--- src/rtl/key_cmd_conditioner_pkg.sv ---
// Package key_pkg: shared types and sizing helpers for the key conditioner.
//   key_state_e : per-channel debounce / hold state
//   cnt_width() : bits needed to count 0 .. n-1
//   max2()      : larger of two ints
package key_pkg;

  typedef enum logic [2:0] {
    K_IDLE,
    K_DEB_PRESS,
    K_HELD,
    K_LONG,
    K_DEB_REL
  } key_state_e;

  function automatic int cnt_width(input int n);
    return (n <= 2) ? 1 : $clog2(n);
  endfunction

  function automatic int max2(input int a, input int b);
    return (a > b) ? a : b;
  endfunction

endpackage

--- src/rtl/key_cmd_conditioner_if.sv ---
// key_cmd_conditioner_if: raw pushbuttons in, conditioned key strobes out.
//   i_key_n   : raw active-low buttons (asynchronous to the clock)
//   o_level   : debounced state, 1 = held
//   o_press   : 1-cycle accepted press (also auto-repeat when enabled)
//   o_release : 1-cycle accepted release
//   o_long    : 1-cycle long-press
// master = button/board side, slave = conditioner.
interface key_cmd_conditioner_if #(
  parameter int NUM_KEYS = 3
);
  logic [NUM_KEYS-1:0] i_key_n;
  logic [NUM_KEYS-1:0] o_level;
  logic [NUM_KEYS-1:0] o_press;
  logic [NUM_KEYS-1:0] o_release;
  logic [NUM_KEYS-1:0] o_long;

  modport master (output i_key_n, input o_level, o_press, o_release, o_long);
  modport slave  (input i_key_n, output o_level, o_press, o_release, o_long);
endinterface

--- src/rtl/key_cmd_conditioner_channel.sv ---
// key_channel: one key lane -- 2-flop synchroniser, debounce/hold FSM, counter.
// Ports:
//   i_clk, i_rst (async, active-high)
//   i_key_n   : raw active-low button
//   o_level   : debounced level
//   o_press / o_release / o_long : registered 1-cycle strobes
// Optional: KEY_AUTOREPEAT_EN adds a repeat timer in K_LONG that re-pulses
// o_press every REPEAT_CYCLES while the key stays down.
module key_channel
  import key_pkg::*;
#(
  parameter int DEBOUNCE_CYCLES = 60000,
  parameter int LONG_CYCLES     = 12000000,
  parameter int REPEAT_CYCLES   = 3000000
) (
  input  logic i_clk,
  input  logic i_rst,
  input  logic i_key_n,
  output logic o_level,
  output logic o_press,
  output logic o_release,
  output logic o_long
);

  if (DEBOUNCE_CYCLES < 2 || LONG_CYCLES < 2 || REPEAT_CYCLES < 1) begin : g_bad_cfg
    $error("key_channel: DEBOUNCE_CYCLES/LONG_CYCLES must be >= 2, REPEAT_CYCLES >= 1");
  end

  localparam int CW = cnt_width(max2(DEBOUNCE_CYCLES, LONG_CYCLES));
  localparam logic [CW-1:0] DEB_LAST  = CW'(DEBOUNCE_CYCLES - 1);
  localparam logic [CW-1:0] LONG_LAST = CW'(LONG_CYCLES - 1);

  // Sync flops reset to 1 (released) so reset never looks like a press.
  logic sync1, sync2, s;
  assign s = ~sync2;

  key_state_e    state, state_nxt;
  logic [CW-1:0] cnt, cnt_nxt;
  logic          ret_long, ret_long_nxt;   // release began from K_LONG
  logic          level_nxt, press_nxt, release_nxt, long_nxt;

`ifdef KEY_AUTOREPEAT_EN
  localparam int RW = cnt_width(REPEAT_CYCLES);
  localparam logic [RW-1:0] RPT_LAST = RW'(REPEAT_CYCLES - 1);
  logic [RW-1:0] rpt, rpt_nxt;
`endif

  always_ff @(posedge i_clk or posedge i_rst) begin
    if (i_rst) begin
      sync1     <= 1'b1;
      sync2     <= 1'b1;
      state     <= K_IDLE;
      cnt       <= '0;
      ret_long  <= 1'b0;
      o_level   <= 1'b0;
      o_press   <= 1'b0;
      o_release <= 1'b0;
      o_long    <= 1'b0;
`ifdef KEY_AUTOREPEAT_EN
      rpt       <= '0;
`endif
    end else begin
      sync1     <= i_key_n;
      sync2     <= sync1;
      state     <= state_nxt;
      cnt       <= cnt_nxt;
      ret_long  <= ret_long_nxt;
      o_level   <= level_nxt;
      o_press   <= press_nxt;
      o_release <= release_nxt;
      o_long    <= long_nxt;
`ifdef KEY_AUTOREPEAT_EN
      rpt       <= rpt_nxt;
`endif
    end
  end

  always_comb begin
    state_nxt    = state;
    cnt_nxt      = cnt;
    ret_long_nxt = ret_long;
    level_nxt    = o_level;
    press_nxt    = 1'b0;
    release_nxt  = 1'b0;
    long_nxt     = 1'b0;
`ifdef KEY_AUTOREPEAT_EN
    rpt_nxt      = rpt;
`endif
    case (state)
      K_IDLE: begin
        if (s) begin
          state_nxt = K_DEB_PRESS;
          cnt_nxt   = CW'(1);
        end
      end
      K_DEB_PRESS: begin
        if (!s) begin
          state_nxt = K_IDLE;
          cnt_nxt   = '0;
        end else if (cnt == DEB_LAST) begin
          state_nxt = K_HELD;
          press_nxt = 1'b1;
          level_nxt = 1'b1;
          cnt_nxt   = '0;
        end else begin
          cnt_nxt = cnt + CW'(1);
        end
      end
      K_HELD: begin
        if (!s) begin
          state_nxt    = K_DEB_REL;
          cnt_nxt      = CW'(1);
          ret_long_nxt = 1'b0;
        end else if (cnt == LONG_LAST) begin
          state_nxt = K_LONG;
          long_nxt  = 1'b1;
          cnt_nxt   = '0;
`ifdef KEY_AUTOREPEAT_EN
          rpt_nxt   = '0;
`endif
        end else begin
          cnt_nxt = cnt + CW'(1);
        end
      end
      K_LONG: begin
        if (!s) begin
          state_nxt    = K_DEB_REL;
          cnt_nxt      = CW'(1);
          ret_long_nxt = 1'b1;
        end
`ifdef KEY_AUTOREPEAT_EN
        else if (rpt == RPT_LAST) begin
          press_nxt = 1'b1;
          rpt_nxt   = '0;
        end else begin
          rpt_nxt = rpt + RW'(1);
        end
`endif
      end
      K_DEB_REL: begin
        if (s) begin
          // Release was a glitch: resume, long timer starts over.
          state_nxt = ret_long ? K_LONG : K_HELD;
          cnt_nxt   = '0;
`ifdef KEY_AUTOREPEAT_EN
          rpt_nxt   = '0;
`endif
        end else if (cnt == DEB_LAST) begin
          state_nxt   = K_IDLE;
          release_nxt = 1'b1;
          level_nxt   = 1'b0;
          cnt_nxt     = '0;
        end else begin
          cnt_nxt = cnt + CW'(1);
        end
      end
      default: begin
        state_nxt = K_IDLE;
        cnt_nxt   = '0;
      end
    endcase
  end

endmodule

--- src/rtl/key_cmd_conditioner.sv ---
// key_cmd_conditioner: turns bouncing active-low DE2 pushbuttons into clean
// command strobes for the recorder/player control FSM
// (key 0 = record, key 1 = play/pause, key 2 = stop).
// Ports:
//   i_clk, i_rst (async, active-high)
//   kif (slave) : i_key_n in; o_level, o_press, o_release, o_long out
// Optional: KEY_AUTOREPEAT_EN enables o_press auto-repeat after a long press.
// Channels are independent; coincident pulses are passed through unprioritised.
module key_cmd_conditioner
  import key_pkg::*;
#(
  parameter int NUM_KEYS        = 3,
  parameter int DEBOUNCE_CYCLES = 60000,
  parameter int LONG_CYCLES     = 12000000,
  parameter int REPEAT_CYCLES   = 3000000
) (
  input logic                   i_clk,
  input logic                   i_rst,
  key_cmd_conditioner_if.slave  kif
);

  logic [NUM_KEYS-1:0] level, press, rls, lng;

  for (genvar g = 0; g < NUM_KEYS; g++) begin : g_ch
    key_channel #(
      .DEBOUNCE_CYCLES (DEBOUNCE_CYCLES),
      .LONG_CYCLES     (LONG_CYCLES),
      .REPEAT_CYCLES   (REPEAT_CYCLES)
    ) u_ch (
      .i_clk     (i_clk),
      .i_rst     (i_rst),
      .i_key_n   (kif.i_key_n[g]),
      .o_level   (level[g]),
      .o_press   (press[g]),
      .o_release (rls[g]),
      .o_long    (lng[g])
    );
  end

  assign kif.o_level   = level;
  assign kif.o_press   = press;
  assign kif.o_release = rls;
  assign kif.o_long    = lng;

endmodule
--- src/flat_wrapper.sv ---
// flat-port wrapper written by rule: the top's interface ports become plain ports
module key_cmd_conditioner_flat import key_pkg::*;
#(
  parameter int NUM_KEYS        = 3,
  parameter int DEBOUNCE_CYCLES = 60000,
  parameter int LONG_CYCLES     = 12000000,
  parameter int REPEAT_CYCLES   = 3000000
)
  (i_clk, i_rst, kif_i_key_n, kif_o_level, kif_o_press, kif_o_release, kif_o_long);
  key_cmd_conditioner_if #(.NUM_KEYS(NUM_KEYS)) kif_i ();
  input logic i_clk;
  input logic i_rst;
  input wire logic [$bits(kif_i.i_key_n)-1:0] kif_i_key_n;
  output wire logic [$bits(kif_i.o_level)-1:0] kif_o_level;
  output wire logic [$bits(kif_i.o_press)-1:0] kif_o_press;
  output wire logic [$bits(kif_i.o_release)-1:0] kif_o_release;
  output wire logic [$bits(kif_i.o_long)-1:0] kif_o_long;
  assign kif_i.i_key_n = kif_i_key_n;
  assign kif_o_level = kif_i.o_level;
  assign kif_o_press = kif_i.o_press;
  assign kif_o_release = kif_i.o_release;
  assign kif_o_long = kif_i.o_long;
  key_cmd_conditioner #(.NUM_KEYS(NUM_KEYS), .DEBOUNCE_CYCLES(DEBOUNCE_CYCLES), .LONG_CYCLES(LONG_CYCLES), .REPEAT_CYCLES(REPEAT_CYCLES)) u_core (.i_clk(i_clk), .i_rst(i_rst), .kif(kif_i));
endmodule
--- config.mk ---
export PLATFORM = asap7
export DESIGN_NAME = key_cmd_conditioner_flat
export DESIGN_NICKNAME = d
export VERILOG_FILES = /design/src/rtl/key_cmd_conditioner_pkg.sv /design/src/rtl/key_cmd_conditioner_if.sv /design/src/rtl/key_cmd_conditioner_channel.sv /design/src/rtl/key_cmd_conditioner.sv /design/src/flat_wrapper.sv
export SDC_FILE = /design/constraint.sdc
export NUM_CORES = 1
export LEC_CHECK = 0
export BUFFER_PORTS_ARGS = -buffer_cell BUFx2_ASAP7_75t_R
export CAP_MARGIN = 30
export CORE_UTILIZATION = 45
export CORNER = WC
export DETAILED_ROUTE_END_ITERATION = 8
export GPL_TIMING_DRIVEN = 0
export MAX_ROUTING_LAYER = M5
export PLACE_DENSITY = 0.66
export SLEW_MARGIN = 20
export SYNTH_ARGS = -nofsm -noshare
export SYNTH_HDL_FRONTEND = slang
export SYNTH_SLANG_ARGS = --single-unit
--- constraint.sdc ---
# times in ps, capacitances in fF
create_clock -name i_clk -period 2070 [get_ports i_clk]
set_input_delay 207 -clock i_clk [delete_from_list [all_inputs] [get_ports i_clk]]
set_output_delay 207 -clock i_clk [all_outputs]
set_load 1 [all_outputs]
Word level (Yosys, flattened, before mapping)
Cells that the tools add are included.
- flip-flop bits (word level): 102
- output and inout bits: 12
- logic and storage cells: 201
- $add $sub $neg: 3
- equal/unequal tests: 48
- mux-type cells: 102
- reduce and logical (&&, ||, !) cells: 21
- operators by type and width (operator ; count):
    $mux W24 ; 21
    $pmux W24 S5 ; 3
    $add A24 B1 Y24 const B ; 3
    $eq A24 B16 Y1 const B ; 3
    $eq A24 B24 Y1 const B ; 3
    $mux W3 ; 24
    $mux W1 ; 45
    $pmux W3 S5 ; 3
    $ne A2 B2 Y1 const B ; 21
    $reduce_and A5 Y1 ; 6
    $ne A3 B3 Y1 const B ; 9
    $eq A3 B2 Y1 const B ; 6
    $pmux W1 S2 ; 6
    $reduce_bool A2 Y1 ; 6
    $eq A3 B1 Y1 const B ; 3
    $eq A3 B3 Y1 const B ; 3
    $logic_not A3 Y1 ; 3
    $reduce_and A3 Y1 ; 3
    $reduce_and A2 Y1 ; 3

Longest topological paths before layout
Gate-level depths: netlist (run 1).
- depth in word-level cells: 4
- depth in mapped cells: 11
- mapped depth without buffers: 7

Hierarchy
Synthesis (run 1) repeated with hierarchy kept, for this count alone.
- cell total of the unflattened synthesis: 577
- area, all modules: 85.235 um2
- by module, submodules not included (module ; times used ; cells each ; area each (um2) ; sequential area each (um2)):
    key_channel (u_core.g_ch[0].u_ch) ; 1 ; 190 ; 28.970 ; 12.889
    key_channel (u_core.g_ch[1].u_ch) ; 1 ; 197 ; 28.737 ; 12.889
    key_channel (u_core.g_ch[2].u_ch) ; 1 ; 190 ; 27.527 ; 12.889

Worst setup path after synthesis (run 1)
No wires, ideal clock.
- path kind: reg-to-reg
- start point: register u_core.g_ch[0].u_ch.cnt[5]
- end point: register u_core.g_ch[0].u_ch.cnt[23]
- setup time: 33.3 ps
- data arrival time: 543.7 ps
- data required time: 2036.7 ps
- slack: 1493.0 ps
- stages on the path, launching flop included: 8
- period minus slack after synthesis: 577.0 ps
- path through: DFFASRHQNx1 > OR4x1 > OR5x1 > OR5x1 > OR3x1 > OR4x1 > XOR2x2 > AND2x4
- cells in the longest elaborated chain, start to end: 4
- elaborated cells on any way between the ends: 9
- classes of those cells: add/sub (1); eq/ne (2); mux (6)
- ends and longest elaborated chain (item ; RTL line ; source):
    start: declaration ; key_cmd_conditioner_channel.sv:38 ; logic [CW-1:0] cnt, cnt_nxt;
    start signal: assignment ; key_cmd_conditioner_channel.sv:66 ; cnt <= cnt_nxt;
    $add A24 B1 Y24 (tied with other cells) ; key_cmd_conditioner_channel.sv:106, key_cmd_conditioner_channel.sv:122, key_cmd_conditioner_channel.sv:154 ;
    $mux W24, on equally long branches ; key_cmd_conditioner_channel.sv:100, key_cmd_conditioner_channel.sv:148, key_cmd_conditioner_channel.sv:114 ;
    $mux W24, on equally long branches ; key_cmd_conditioner_channel.sv:141, key_cmd_conditioner_channel.sv:97, key_cmd_conditioner_channel.sv:110 ;
    $pmux W24 S5 (*) ; key_cmd_conditioner_channel.sv:89 ; case (state)
Mark *: on every way between the ends. The rest lies on a longest branch, timed or not.
A chain may end at the register's enable or synchronous reset.

Worst setup path after layout (run 1)
Same ends and word-level chain as after synthesis.

==> results by group, run 1 <==
Yosys
  • Post-synthesis cell area: 80.0 µm²
  • Post-Synthesis Cells: 548
  • Yosys cell types: 30
  • Ys Warns: 1
  • Syn_area_per_cell: 0.146 µm²
  • Seq/Total Area, Yosys: 0.483
  • Yosys reg bits: 102

Clock network
  • Number of gates resized after CTS: 0
  • Clock sink count: 102
  • Htree depth: 3
  • Post-CTS Hold Buffers: 0
  • Cts bufs inserted: 9
  • Worst-path clk slew: 42 ps
  • CTS tree: done
  • Max Root-Sink Buffers: 2
  • CTS root buffer: BUFx4
  • Setup Buffers After CTS: 0
  • Clock Latency Late Sink: 97 ps

Placed design
  • RePlAce Congestion: 0.574
  • Placed wire-length estimate: 961 µm
  • Pre-CTS setup slack: 1464 ps
  • Port bufs: 16

Layout
  • NumNets Final: 684
  • Share of layout cells above drive strength 1: 0.232
  • Fillers: 943
  • # diodes: 0
  • Layout area overhead: 13.9%
  • Multi-input logic area: 35.7 µm²
  • Most frequent cells in the layout: DFFASRHQNx1, TIEHIx1, INVx1
  • FF+latch area: 38.7 µm²

Global routing
  • Grt ovf: 0
  • Vias in the first global route: 4937
  • GRT Util Overall: 0.0930
  • Largest net degree at the start of global routing: 33
  • First-pass GRT wire length: 2220 µm

Routing
  • DR vias/cell: 6.72
  • DRC: 0
  • WL/cell: 1.68 µm
  • Antenna Nets Post-Route: 0
  • TritonRoute pass-1 iters: 4
  • DRT iter0 DRCs: 170
  • Final wirelength: 1310 µm
  • Via count: 5253

Worst setup path
  • Critical path class: reg -> reg
  • Cell chain of the critical path: OR4x1 > OR5x1 > OR5x1 > OR3x1 > OR4x1 > XOR2x2 > AND2x4
  • CP arrival: 687 ps
  • Crit path max fanout: 5
  • Critical Path Start Type: register
  • Max stage delay on crit path: 127 ps
  • Critical Path Slowest Stage Cell: DFFASRHQNx1
  • Req. time, crit path: 2143 ps
  • Crit end category: register

Timing
  • Fin worst setup slack: 1456 ps
  • FMAX: 1630 MHz
  • Least-Margin Pin Slew: 97.9 ps
  • Final setup viols: 0
  • Max-slew violation count: 0
  • Clock Skews: 7.07 ps
  • Final Hold Violating Endpoints: 0
  • Fin crit period: 614 ps
  • Setup_tns: 0 ps
  • RSZ-0062 raised after global routing: false
  • Rel. slew slack: 0.694
  • Final period utilization: 0.297

Power and ir drop
  • Sw frac: 0.366
  • Net switching power: 27.9 µW
  • Logic gate share of total power: 0.252
  • Internal: 47.4 µW
  • P_leak: 947 nW
  • Power per cell area: 837 nW/µm²
  • Register share of total power: 0.422
  • Peak VDD IR: 0.000310 V
  • Clock power frac: 0.326

Run
  • Max-cap viol count: 0

Floorplanning
  • Site row count: 49
  • Initial core utilization: 0.455
  • Die footprint: 235 µm²
  • I/O pins: 17
  • Core footprint: 176 µm²
  • Die W: 15.3 µm
  • DIE HEIGHT: 15.3 µm

Outcome
  • Outcome: finished clean

Worst hold path
  • Hold Path Class: reg -> reg
==> synth_stat cells <==
cell type / instances / area [µm²]
DFFASRHQNx1: 102 / 38.7
INVx1: 59 / 2.58
AND3x1: 52 / 4.55
OAI21x1: 37 / 4.32
BUFx2: 36 / 2.62
OR3x1: 35 / 3.06
NAND2x1: 31 / 2.71
OR4x1: 30 / 3.06
AND2x2: 26 / 2.27
OR2x2: 17 / 1.49
XOR2x2: 15 / 2.41
AO21x1: 14 / 1.22
AND4x1: 13 / 1.33
OR5x1: 13 / 1.52
NOR2x1: 12 / 1.05
OA211x2: 9 / 1.05
XNOR2x2: 8 / 1.28
AND5x1: 7 / 0.816
OA21x2: 7 / 0.714
AO32x1: 4 / 0.467
AOI211x1: 3 / 0.525
AOI22x1: 3 / 0.437
BUFx3: 3 / 0.262
NOR3x1: 3 / 0.481
AO22x1: 2 / 0.262
AOI21x1: 2 / 0.233
NAND3x1: 2 / 0.321
AND2x4: 1 / 0.146
BUFx4f: 1 / 0.117
TIEHIx1: 1 / 0.0437
==> worst paths after layout <==
check / from / endpoint / slack [ps] / cells after the start
hold / removal: u_core.g_ch[1].u_ch.sync1 / u_core.g_ch[1].u_ch.sync2 / 67 / 1
min in group asynchronous: i_rst / u_core.g_ch[2].u_ch.cnt[9] / 119 / 2
setup reg to reg: u_core.g_ch[0].u_ch.cnt[5] / u_core.g_ch[0].u_ch.cnt[23] / 1456 / 7
hold reg to reg: u_core.g_ch[1].u_ch.sync1 / u_core.g_ch[1].u_ch.sync2 / 67 / 1
setup / recovery: u_core.g_ch[0].u_ch.cnt[5] / u_core.g_ch[0].u_ch.cnt[23] / 1456 / 7
max in group asynchronous: i_rst / u_core.g_ch[0].u_ch.sync2 / 1796 / 4
==> metal layers <==
metal,GRT usage,vias up,routed length (µm)
M7,-,-,0
M6,-,0,0
M5,0.0206,0,28
M4,0.0175,24,76
M3,0.148,227,686
M2,0.162,2951,521
M1,-,2051,-
==> cell families (layout without fill, tap and decap cells) <==
family          Yosys count  in the layout  share of synthesized area
simple gates            242            242                      0.285
flops                   102            102                      0.483
buf+inv                  99            134                     0.0698
compound gates           81             81                      0.115
xor+xnor                 23             23                     0.0461
other cells               1            102                   0.000547
==> cell type report <==
cell class,count,area share
plain buffers,40,0.0329
clock buffers,14,0.0166
clock inverters,2,0.00192
inverters,59,0.0288
multi-input cells,346,0.392
flip-flops and latches,102,0.424
well taps,98,0.0313
tie cells,102,0.0489
repair buffers,19,0.0234
==> per-stage QoR <==
step	hold WS, ps	power (mW)	utilization	area [µm²]	cells
finish	67.3	0.0763	0.519	91.2	782
global route	69.6	0.0794	0.519	91.2	782
CTS	67.7	0.0768	0.519	91.2	782
detailed placement	68.3	0.0522	0.509	89.5	766
global placement	67.6	0.0515	0.503	88.5	763
floorplan	67.2	0.0491	-	84.4	649
==> worst max-delay path, delay by kind of cell (launching register included) <==
kind	cells	cell delay (ps)
DFF	1	127
and+or+nand+nor	6	410
xor gates and xnor gates	1	53
==> state kept, by name, indices dropped and copies added (netlist names) <==
signal,cells
u_core.g_ch.u_ch.o_long,3
u_core.g_ch.u_ch.sync1,3
u_core.g_ch.u_ch.state,9
u_core.g_ch.u_ch.o_level,3
u_core.g_ch.u_ch.ret_long,3
u_core.g_ch.u_ch.o_press,3
u_core.g_ch.u_ch.cnt,72
u_core.g_ch.u_ch.sync2,3
u_core.g_ch.u_ch.o_release,3
==> power by group through the flow <==
stage | combinational [mW] | clock, mW | sequential, mW
floorplan | 0.0164 | 0 | 0.0328
global placement | 0.0184 | 0 | 0.0330
detailed placement | 0.0191 | 0 | 0.0331
CTS | 0.0192 | 0.0254 | 0.0322
global route | 0.0203 | 0.0267 | 0.0324
finish | 0.0192 | 0.0249 | 0.0322
Note: power is estimated with default switching activity, not from simulation.
==> inputs of run 2 (changes only) <==
Clock period 2070 ps to 590 ps, I/O delays scaled along.
==> run 2 against run 1 <==
Compared with the run above:
- utilization increased by 0.77 points
- largest power group unchanged
- fmax increased by 6.2%
- combinational power rose to 3.7 times the previous value
- critical path depth increased by 4
- die area is the same
- cell area increased by 1.5%
- sequential cell count unchanged
- register-to-register slack got worse by 1400 ps
- setup slack got worse by 1400 ps
- count of clock-buffer cells in the layout shrank 1
==> results by group, run 2 (synthesis results as in run 1) <==
Floorplanning
  • Initial core utilization: 0.455 (unchanged)
  • DIE HEIGHT: 15.3 µm (unchanged)
  • Die footprint: 235 µm² (unchanged)
  • I/O pins: 17 (unchanged)
  • Site row count: 49 (unchanged)
  • Core footprint: 176 µm² (unchanged)
  • Die W: 15.3 µm (unchanged)

Worst setup path
  • R2R Path End: u_core.g_ch[0].u_ch.cnt[18]
  • Critical Path Slowest Stage Cell: DFFASRHQNx1
  • Crit. Startpoint: u_core.g_ch[0].u_ch.cnt[1]
  • Max stage delay on crit path: 125 ps (about the same)
  • Critical R2R Launch: u_core.g_ch[0].u_ch.cnt[1]
  • Crit path max fanout: 10 (+5)
  • Crit end category: register
  • Worst reg-to-reg path cell count: 11 (+4)
  • Critical Path Start Type: register
  • Critical path class: reg -> reg
  • Setup crit end: u_core.g_ch[0].u_ch.cnt[18]
  • Req. time, crit path: 682 ps (-1461 ps)
  • Cell chain of the critical path: OR3x1 > OR2x2 > BUFx2 > NOR3x1 > AOI22x1 > AO21x1 > BUFx3 > OR2x2 > BUFx4f > OA211x2 > BUFx3
  • CP arrival: 671 ps (-17 ps)
  • Reg-to-reg setup timing slack: 12 ps (-1444 ps)

Timing
  • Final setup viols: 0 (unchanged)
  • FMAX: 1730 MHz (+6.2%)
  • Final period utilization: 0.980 (+0.683)
  • Fin worst setup slack: 11.9 ps (-1444 ps)
  • Least-Margin Pin Slew: 98.3 ps (+0.422 ps)
  • Max-slew violation count: 0 (unchanged)
  • Fin crit period: 578 ps (-36.0 ps)
  • Clock Skews: 7.85 ps (+0.777 ps)
  • Final Hold Violating Endpoints: 0 (unchanged)
  • Setup_tns: 0 ps (unchanged)
  • RSZ-0062 raised after global routing: false
  • Rel. slew slack: 0.693 (-0.00132)

Layout
  • Largest Register: u_core.g_ch.u_ch.cnt
  • Layout area overhead: 15.6%
  • Post-Layout Cell Count: 805 (+2.9%)
  • Most frequent cells in the layout: DFFASRHQNx1, TIEHIx1, BUFx2
  • Share of layout cells above drive strength 1: 0.257 (+0.0250)
  • Number of flip-flops in the largest register: 72 (unchanged)
  • NumNets Final: 707 (+3.4%)
  • Largest regs: u_core.g_ch.u_ch.cnt: 72 flops, u_core.g_ch.u_ch.state: 9 flops
  • # diodes: 0 (unchanged)

Routing
  • Antenna Nets Post-Route: 0 (unchanged)
  • WL/cell: 1.66 µm (-1.4%)
  • Via count: 5402 (+2.8%)
  • DR vias/cell: 6.71 (-0.10%)
  • DRT iter0 DRCs: 118 (-31%)
  • Final wirelength: 1330 µm (+1.5%)
  • TritonRoute pass-1 iters: 3 (-1)
  • DRC: 0 (unchanged)

Clock network
  • Clock sink count: 102 (unchanged)
  • Clock Latency Late Sink: 96 ps (about the same)
  • Max Root-Sink Buffers: 2 (unchanged)
  • Cts bufs inserted: 9 (unchanged)
  • CTS tree: done
  • CTS root buffer: BUFx4
  • Worst-path clk slew: 45 ps (+3 ps)
  • Htree depth: 3 (unchanged)

Outcome
  • Outcome: finished clean

Power and ir drop
  • Clock power frac: 0.306 (-0.020)
  • Net switching power: 99.9 µW (+260%)
  • Internal: 161 µW (+240%)
  • P_leak: 967 nW (+2.1%)
  • Logic gate share of total power: 0.268 (+0.016)
  • Sw frac: 0.382 (+0.0152)
  • Register share of total power: 0.426 (+0.004)
  • Design Power: 262 µW (+240%)
  • Power per cell area: 2830 nW/µm² (+240%)
  • Peak VDD IR: 0.00126 V (+310%)

Placed design
  • Pre-CTS setup slack: -12.3 ps (-1476 ps)
  • # placed instances: 765 (-0.13%)
  • Port bufs: 16 (unchanged)
  • Placed wire-length estimate: 933 µm (-2.9%)
  • RePlAce Congestion: 0.570 (-0.73%)

Worst hold path
  • Hold Path Class: in -> reg

Run
  • Max-cap viol count: 0 (unchanged)

Global routing
  • Grt ovf: 0 (unchanged)
  • First-pass GRT wire length: 2230 µm (+0.59%)
  • Vias in the first global route: 5053 (+2.3%)
  • Largest net degree at the start of global routing: 48 (+45%)
  • GRT Util Overall: 0.0930 (about the same)
run 2: changes by cell type in the layout (fill, tap and decap cells not counted), sizes merged:
| cell | delta |
|---|---|
| BUF | +22 |
| INV | +1 |
run 2: layer usage:
layer	routed length (µm)	vias to the layer above	share of wire	track usage
M4	77	21	0.058	0.0169
M6	0	0	0	-
M3	712	200	0.53	0.150
M7	0	-	0	-
M1	-	2097	-	-
M2	522	3084	0.39	0.164
M5	21	0	0.016	0.0167
run 2: worst min path at each step:
stage | from | endpoint | cells after the start
2_1_floorplan | kif_i_key_n[0] | u_core.g_ch[0].u_ch.sync1 | 0
3_3_place_gp | kif_i_key_n[2] | u_core.g_ch[2].u_ch.sync1 | 1
3_5_place_dp | kif_i_key_n[2] | u_core.g_ch[2].u_ch.sync1 | 1
4_1_cts | kif_i_key_n[1] | u_core.g_ch[1].u_ch.sync1 | 3
5_1_grt | kif_i_key_n[1] | u_core.g_ch[1].u_ch.sync1 | 3
6_report | kif_i_key_n[1] | u_core.g_ch[1].u_ch.sync1 | 3
run 2: power groups by stage:
stage          registers [mW]  clock network [mW]  logic [mW]
2_1_floorplan           0.114                   0      0.0558
3_3_place_gp            0.115                   0      0.0629
3_5_place_dp            0.115                   0      0.0651
4_1_cts                 0.112              0.0818      0.0660
5_1_grt                 0.112              0.0864      0.0742
6_report                0.112              0.0800      0.0702
run 2: critical path: cells and delay by family (launching register included):
kind,cells,cell delay (ps)
AND/OR/NAND/NOR,4,181
buffers and inverters,4,147
flip-flops,1,125
AO/OA/AOI/OAI,3,116
run 2: layout make-up:
cell class	instances	area, µm²
buffer	40	3.00
multi-input combinational	346	35.7
inverter	59	2.65
tap	98	2.86
clock buffer	13	1.21
timing repair buffer	42	3.69
clock inverter	3	0.248
fill	925	83.2
tie	102	4.46
sequential	102	38.7
run 2: metrics by stage:
| stage | hold WS, ps | util | area [µm²] |
|---|---|---|---|
| after floorplan | 40.1 | - | 84.4 |
| after global placement | 65.7 | 0.503 | 88.5 |
| final | 8.15 | 0.526 | 92.5 |
| after global routing | 0.120 | 0.526 | 92.5 |
| after CTS | 3.46 | 0.521 | 91.6 |
| after detailed placement | 65.9 | 0.508 | 89.3 |
run 2: what timing repair did:
item | CTS | global route
endpoints found under the setup margin | 2 | 6
pin swaps | 0 | 5
resized for setup | 0 | 1
setup buffers | 4 | 11
hold buffers | 8 | 1
hold endpoints to repair | 31 | 1
